File: config.mk
export PLATFORM = ihp-sg13g2
export DESIGN_NAME = shift_left32_iter
export DESIGN_NICKNAME = d
export VERILOG_FILES = /design/src/rtl/shift_left32_iter.sv
export SDC_FILE = /design/constraint.sdc
export NUM_CORES = 1
export LEC_CHECK = 0
export BUFFER_PORTS_ARGS = -buffer_cell sg13g2_buf_4
export CORE_MARGIN = 35
export CORE_UTILIZATION = 31
export CTS_BUF_LIST = sg13g2_buf_4 sg13g2_buf_8
export DETAILED_ROUTE_END_ITERATION = 8
export GPL_TIMING_DRIVEN = 0
export PLACE_DENSITY = 0.51
export SLEW_MARGIN = 0
export SYNTH_ARGS = -nofsm -noshare
export SYNTH_HDL_FRONTEND = slang
export SYNTH_SLANG_ARGS = --single-unit
export TNS_END_PERCENT = 100
File: constraint.sdc
create_clock -name clk -period 2.3 [get_ports clk]
set_input_delay 0.46 -clock clk [delete_from_list [all_inputs] [get_ports clk]]
set_output_delay 0.46 -clock clk [all_outputs]
set_load 0.03 [all_outputs]
File: src/rtl/shift_left32_iter.sv
// Iterative 32-bit logical left shifter (SLL/SLLI) for the RV32 execute stage.
// Shifts STEP bits per clock behind valid/ready handshakes on both sides.
module shift_left32_iter #(
  parameter int unsigned STEP = 1
) (
  input  logic        clk,
  input  logic        rst_n,
  input  logic        in_valid,
  output logic        in_ready,
  input  logic [31:0] inp,
  input  logic [4:0]  shamt,
  output logic        out_valid,
  input  logic        out_ready,
  output logic [31:0] res,
  output logic        busy
);

  if (!(STEP == 1 || STEP == 2 || STEP == 4 || STEP == 8 || STEP == 16)) begin : gen_step_check
    $error("shift_left32_iter: STEP must be 1, 2, 4, 8 or 16");
  end

  localparam logic [4:0] StepAmt = 5'(STEP);

  typedef enum logic [1:0] {
    StIdle  = 2'b00,
    StShift = 2'b01,
    StDone  = 2'b10
  } state_e;

  state_e      state_q, state_d;
  logic [31:0] acc_q, acc_d;
  logic [4:0]  remaining_q, remaining_d;
  logic [31:0] res_q, res_d;

  logic [4:0]  step_k;
  logic [4:0]  remaining_rest;
  logic [31:0] acc_shl;

  // Final step may be shorter than STEP; k never exceeds remaining, so no underflow.
  always_comb begin
    step_k         = (remaining_q < StepAmt) ? remaining_q : StepAmt;
    remaining_rest = remaining_q - step_k;
    acc_shl        = acc_q << step_k;
  end

  always_ff @(posedge clk or negedge rst_n) begin
    if (!rst_n) begin
      state_q     <= StIdle;
      acc_q       <= '0;
      remaining_q <= '0;
      res_q       <= '0;
    end else begin
      state_q     <= state_d;
      acc_q       <= acc_d;
      remaining_q <= remaining_d;
      res_q       <= res_d;
    end
  end

  always_comb begin
    state_d = state_q;
    unique case (state_q)
      StIdle: begin
        if (in_valid) begin
          state_d = (shamt == 5'd0) ? StDone : StShift;
        end
      end
      StShift: begin
        if (remaining_rest == 5'd0) begin
          state_d = StDone;
        end
      end
      StDone: begin
        if (out_ready) begin
          state_d = StIdle;
        end
      end
      default: state_d = StIdle;
    endcase
  end

  always_comb begin
    acc_d       = acc_q;
    remaining_d = remaining_q;
    res_d       = res_q;
    case (state_q)
      StIdle: begin
        if (in_valid) begin
          acc_d       = inp;
          remaining_d = shamt;
          if (shamt == 5'd0) begin
            res_d = inp;
          end
        end
      end
      StShift: begin
        acc_d       = acc_shl;
        remaining_d = remaining_rest;
        if (remaining_rest == 5'd0) begin
          res_d = acc_shl;
        end
      end
      default: ;
    endcase
  end

  always_comb begin
    in_ready  = (state_q == StIdle);
    out_valid = (state_q == StDone);
    busy      = (state_q != StIdle);
    res       = res_q;
  end

endmodule

After elaboration in Yosys (flattened, before gate mapping)
Cells that the tools add are included.

Bits in registers: 71. Bits in latches: 0. RAM bits: 0. Memory bits (read-only): 0. Output and inout bits: 35. Memories: 0.

$add $sub $neg: 1. Multipliers: 0. Divide/modulo/power cells: 0. $lt $le $gt $ge: 1. Equal/unequal tests: 6. Shifts and indexed selects: 1. Multiplexer cells: 14. Bitwise logic cells: 0. Reduce and logical (&&, ||, !) cells: 8.

Operators with widths (count): 2-to-1 mux 32 bit (4); one-hot mux 32 bit (2 select lines) (2); left shift 32 x 5 -> 32 bit (1); logical NOT 5 bit (2); 2-to-1 mux 5 bit (2); one-hot mux 5 bit (2 select lines) (1); 2-to-1 mux 2 bit (4); one-hot mux 2 bit (3 select lines) (1); less-than comparator 5 x 1 -> 1 bit, second input constant (1); subtractor 5 bit (1); != test 2 x 1 -> 1 bit, second input constant (2); != test 2 bit, second input constant (2); AND reduction 4 bit (1); nonzero test 2 bit (2); AND reduction 3 bit (1); equality test 2 x 1 -> 1 bit, second input constant (1); equality test 2 bit, second input constant (1); logical NOT 2 bit (1); AND reduction 2 bit (1).

Depth between registers and ports, before layout
Depth in word-level cells: 6. Mapped depth: 8. Depth with buffers taken out: 5.

Least setup slack after synthesis
OpenSTA, ideal clock, no wires.

Path kind: input to register. Start point: input port shamt[2]. End point: register res_q[15], in the netlist res[15]. Arrival time: 1.207 ns. Setup slack: 0.974 ns. Stages on the path: 6. Buffers on the path: 2. Cell sequence: or4_1 o21ai_1 nand3_1 buf_1 buf_1 a21o_1.

Longest elaborated chain between the ends: 3.

RTL lines: from (decl) (line 11) `input logic [4:0] shamt,`; logical NOT 5 bit (line 91) `if (shamt == 5'd0) begin`; != test 2 x 1 -> 1 bit (no line); AND reduction 4 bit (no line); to (signal assigned) (line 56) `res_q <= res_d;`; to (decl) (line 33) `logic [31:0] res_q, res_d;`.

Every way passes these cells. A chain may end at the register's enable or synchronous reset.

Worst setup path after layout
Start point: register state_q[0]. End point: register res_q[30], in the netlist res[30].

Longest elaborated chain between the ends: 3.

RTL lines: from (decl) (line 30) `state_e state_q, state_d;`; from (signal assigned) (line 48) `state_q <= StIdle;`; from (signal assigned) (line 53) `state_q <= state_d;`; equality test 2 x 1 -> 1 bit / logical NOT 2 bit (equally long branches) (line 86) `case (state_q)`; != test 2 bit (no line) (tied with other cells); AND reduction 4 bit (no line).

Parallel ways exist; a longest one is shown, timed or not.

==> results.txt <==
Fin Hold WS: 0.2939 ns
Syn Area/Cell: 17.01 sq um
Postcts setup bufs: 0
Pwr dens: 741.6 mW/mm^2
Synthesis Warnings: 1
Setup_tns: 0 ns
Hold Crit Class: flip-flop to flip-flop
Register bit total from synthesis: 71
Largest net degree at the start of global routing: 17
Global-route wire length before repair: 26070 um
Tap Count: 0
Clock root buffer: buf_8
Crit-path leading delay family: buffers and inverters
Most common cell type on the critical path: buf_1
Arr. time, crit path: 1.71 ns
WP data required: 2.42 ns
Routed WL: 17520 um
Worst VDD drop: 7189 uV
CTS buffer count: 17
Post-CTS Resized: 0
Slew margin rel.: 0.8827
Area leader, netlist: dfrbpq_1
DR iter-0 viols: 134
Leakage power: 791.8 nW
First drt pass iteration count: 4
Clock transition at path regs: 0.03 ns
Residual DRC: 0
Congestion Overflow GR: 0
Final hold viol count: 0
Layout cell share with drive strength beyond 1: 0.1790
Die Span Y: 215.2 um
Worst Tran Pin Value: 0.2941 ns
Final GP Congestion: 0.5081
Worst Setup Path Type: flip-flop to flip-flop
Clock buffer depth: 2
Crit end category: flip-flop
Input/output buffers: 75
Vias/cell: 6.328
Vias in the first global route: 3528
Sw power: 2.077 mW
GRT Resource Usage Total: 0.05152
Die footprint: 0.04630 sq mm
Crit path buf inv count: 3
Post-layout min period: 1.595 ns
Skew-Pair Late Insertion Delay: 0.23 ns
Unrepaired setup endpoints after global routing: no
Syn Inst Count: 384
DP HPWL: 14180 um
H-Tree Depth: 4
Post-CTS Hold Fix Bufs: 0
Comb power frac: 0.399
Synth cell types: 20
Drt wl/cell: 33.38 um
Critical path launch point type: flip-flop
Mapped Area: 0.006534 sq mm
Core area: 0.02027 sq mm
Final setup violation count: 0
FF+latch area: 0.003478 sq mm
Flop pwr share: 0.455
Fin crit share: 0.6935
Register area share after synthesis: 0.5324
Max-fanout violation count: 1
Clock Sinks: 71
Sw Ratio: 0.3350
Multi-input logic area: 0.002767 sq mm
Final Max Slew Viols: 0
Die Width: 215.2 um
Pint: 4.123 mW
Synth top area cells: dfrbpq_1 53%, a21o_1 11%, a221oi_1 6.9%
Vias: 3322
Slowest CP cell: a21oi_1
Final ANT Viol Nets: 0
Failing checks: fanout limit
Row Count: 37
Starting Density: 0.3223
Yosys top cell area share: 0.5324
Ports: 76
Count of antenna diodes in the layout: 0
Layout Area Growth over Synthesis: 27.99%
Clock power frac: 0.147
Worst-path cell chain: inv_1 > a21oi_1 > buf_1 > buf_1 > o21ai_1 > nor3_1 > a21o_1
CTS tree: built
Max Fclk: 0.6269 GHz
Clock Skew: 0.008701 ns
Status: complete, but fails checks
Nets: 559
Max_cap viols: 0
Antenna violations before repair: 0
CP Max Fanout: 8
Fill cells: 1278
Synthesized netlist net count: 425
CP peak stage delay: 0.27 ns
worst paths after layout:
check                            from  endpoint  slack, ns  cells after the start
max in group asynchronous       rst_n  acc_q[1]       1.23                      4
setup / recovery           state_q[0]   res[30]       0.70                      7
setup reg to reg           state_q[0]   res[30]       0.70                      7
hold / removal                res[31]   res[31]       0.29                      2
min in group asynchronous       rst_n   res[31]       0.57                      2
hold reg to reg               res[31]   res[31]       0.29                      2
tightest hold or removal path, cell delays in order (launching register included):
cell and delay [ns]:
dfrbpq_1 0.18, nand2_1 0.04, o21ai_1 0.04
through the flow:
| stage | power (mW) | cells | utilization | worst slack, ns | instance area, sq um |
|---|---|---|---|---|---|
| floorplan | 4.274 | 384 | - | 0.9737 | 6534 |
| global placement | 5.199 | 459 | 0.3760 | 0.6038 | 7622 |
| detailed placement | 5.340 | 499 | 0.3903 | 0.5274 | 7913 |
| CTS | 6.269 | 525 | 0.4125 | 0.7009 | 8363 |
| global route | 6.590 | 525 | 0.4125 | 0.5701 | 8363 |
| finish | 6.201 | 525 | 0.4125 | 0.7049 | 8363 |
power by group through the flow:
stage	clock network (mW)	registers, mW	logic [mW]
global route	0.975	2.87	2.75
CTS	0.925	2.82	2.52
floorplan	0	3.00	1.28
finish	0.909	2.82	2.47
global placement	0	2.82	2.38
detailed placement	0	2.84	2.50
synthesized netlist by cell type:
library cell / n
a21o_1: 57
a21oi_1: 9
a221oi_1: 31
a22oi_1: 4
and2_1: 31
buf_1: 30
dfrbpq_1: 71
inv_1: 13
nand2_1: 14
nand3_1: 7
nand4_1: 1
nor2_1: 33
nor2_2: 1
nor2b_1: 2
nor3_1: 28
nor3_2: 1
o21ai_1: 48
or2_1: 1
or3_1: 1
or4_1: 1
cell usage in the layout (no fill, tap or decap):
cell type  netlist  layout
a21o_1          57      57
nand4_1          1       1
buf_4            0      75
buf_1           30      70
nor3_1          28      28
nor2b_1          2       2
buf_8            0      17
nand2_1         14      14
o21ai_1         48      48
or4_1            1       1
inv_1           13      22
dfrbpq_1        71      71
nor2_1          33      33
or2_1            1       1
a221oi_1        31      31
nor2_2           1       1
nand3_1          7       7
nor3_2           1       1
a21oi_1          9       9
a22oi_1          4       4
and2_1          31      31
or3_1            1       1
cell type report:
type | instances | share of cell area
clock buffer | 17 | 0.04795
timing repair buffer | 115 | 0.1649
multi-input combinational | 270 | 0.3309
clock inverter | 9 | 0.005858
inverter | 13 | 0.008462
sequential | 71 | 0.4159
buffer | 30 | 0.02604
cells by family after synthesis:
kind of cell           synth area share
AND/OR/NAND/NOR                  0.1580
flip-flops                       0.5324
buffers and inverters           0.04416
AO/OA/AOI/OAI                    0.2655
registers in the layout, indices dropped and copies added (netlist names):
signal	cells
state_q	2
res	32
acc_q	32
remaining_q	5
routing by layer:
layer | track usage | routed length (um)
Metal4 | 0 | 164
Metal5 | 0 | 0
Metal3 | 0.08328 | 7996
Metal2 | 0.1272 | 9361
Note: power is estimated with default switching activity, not from simulation.
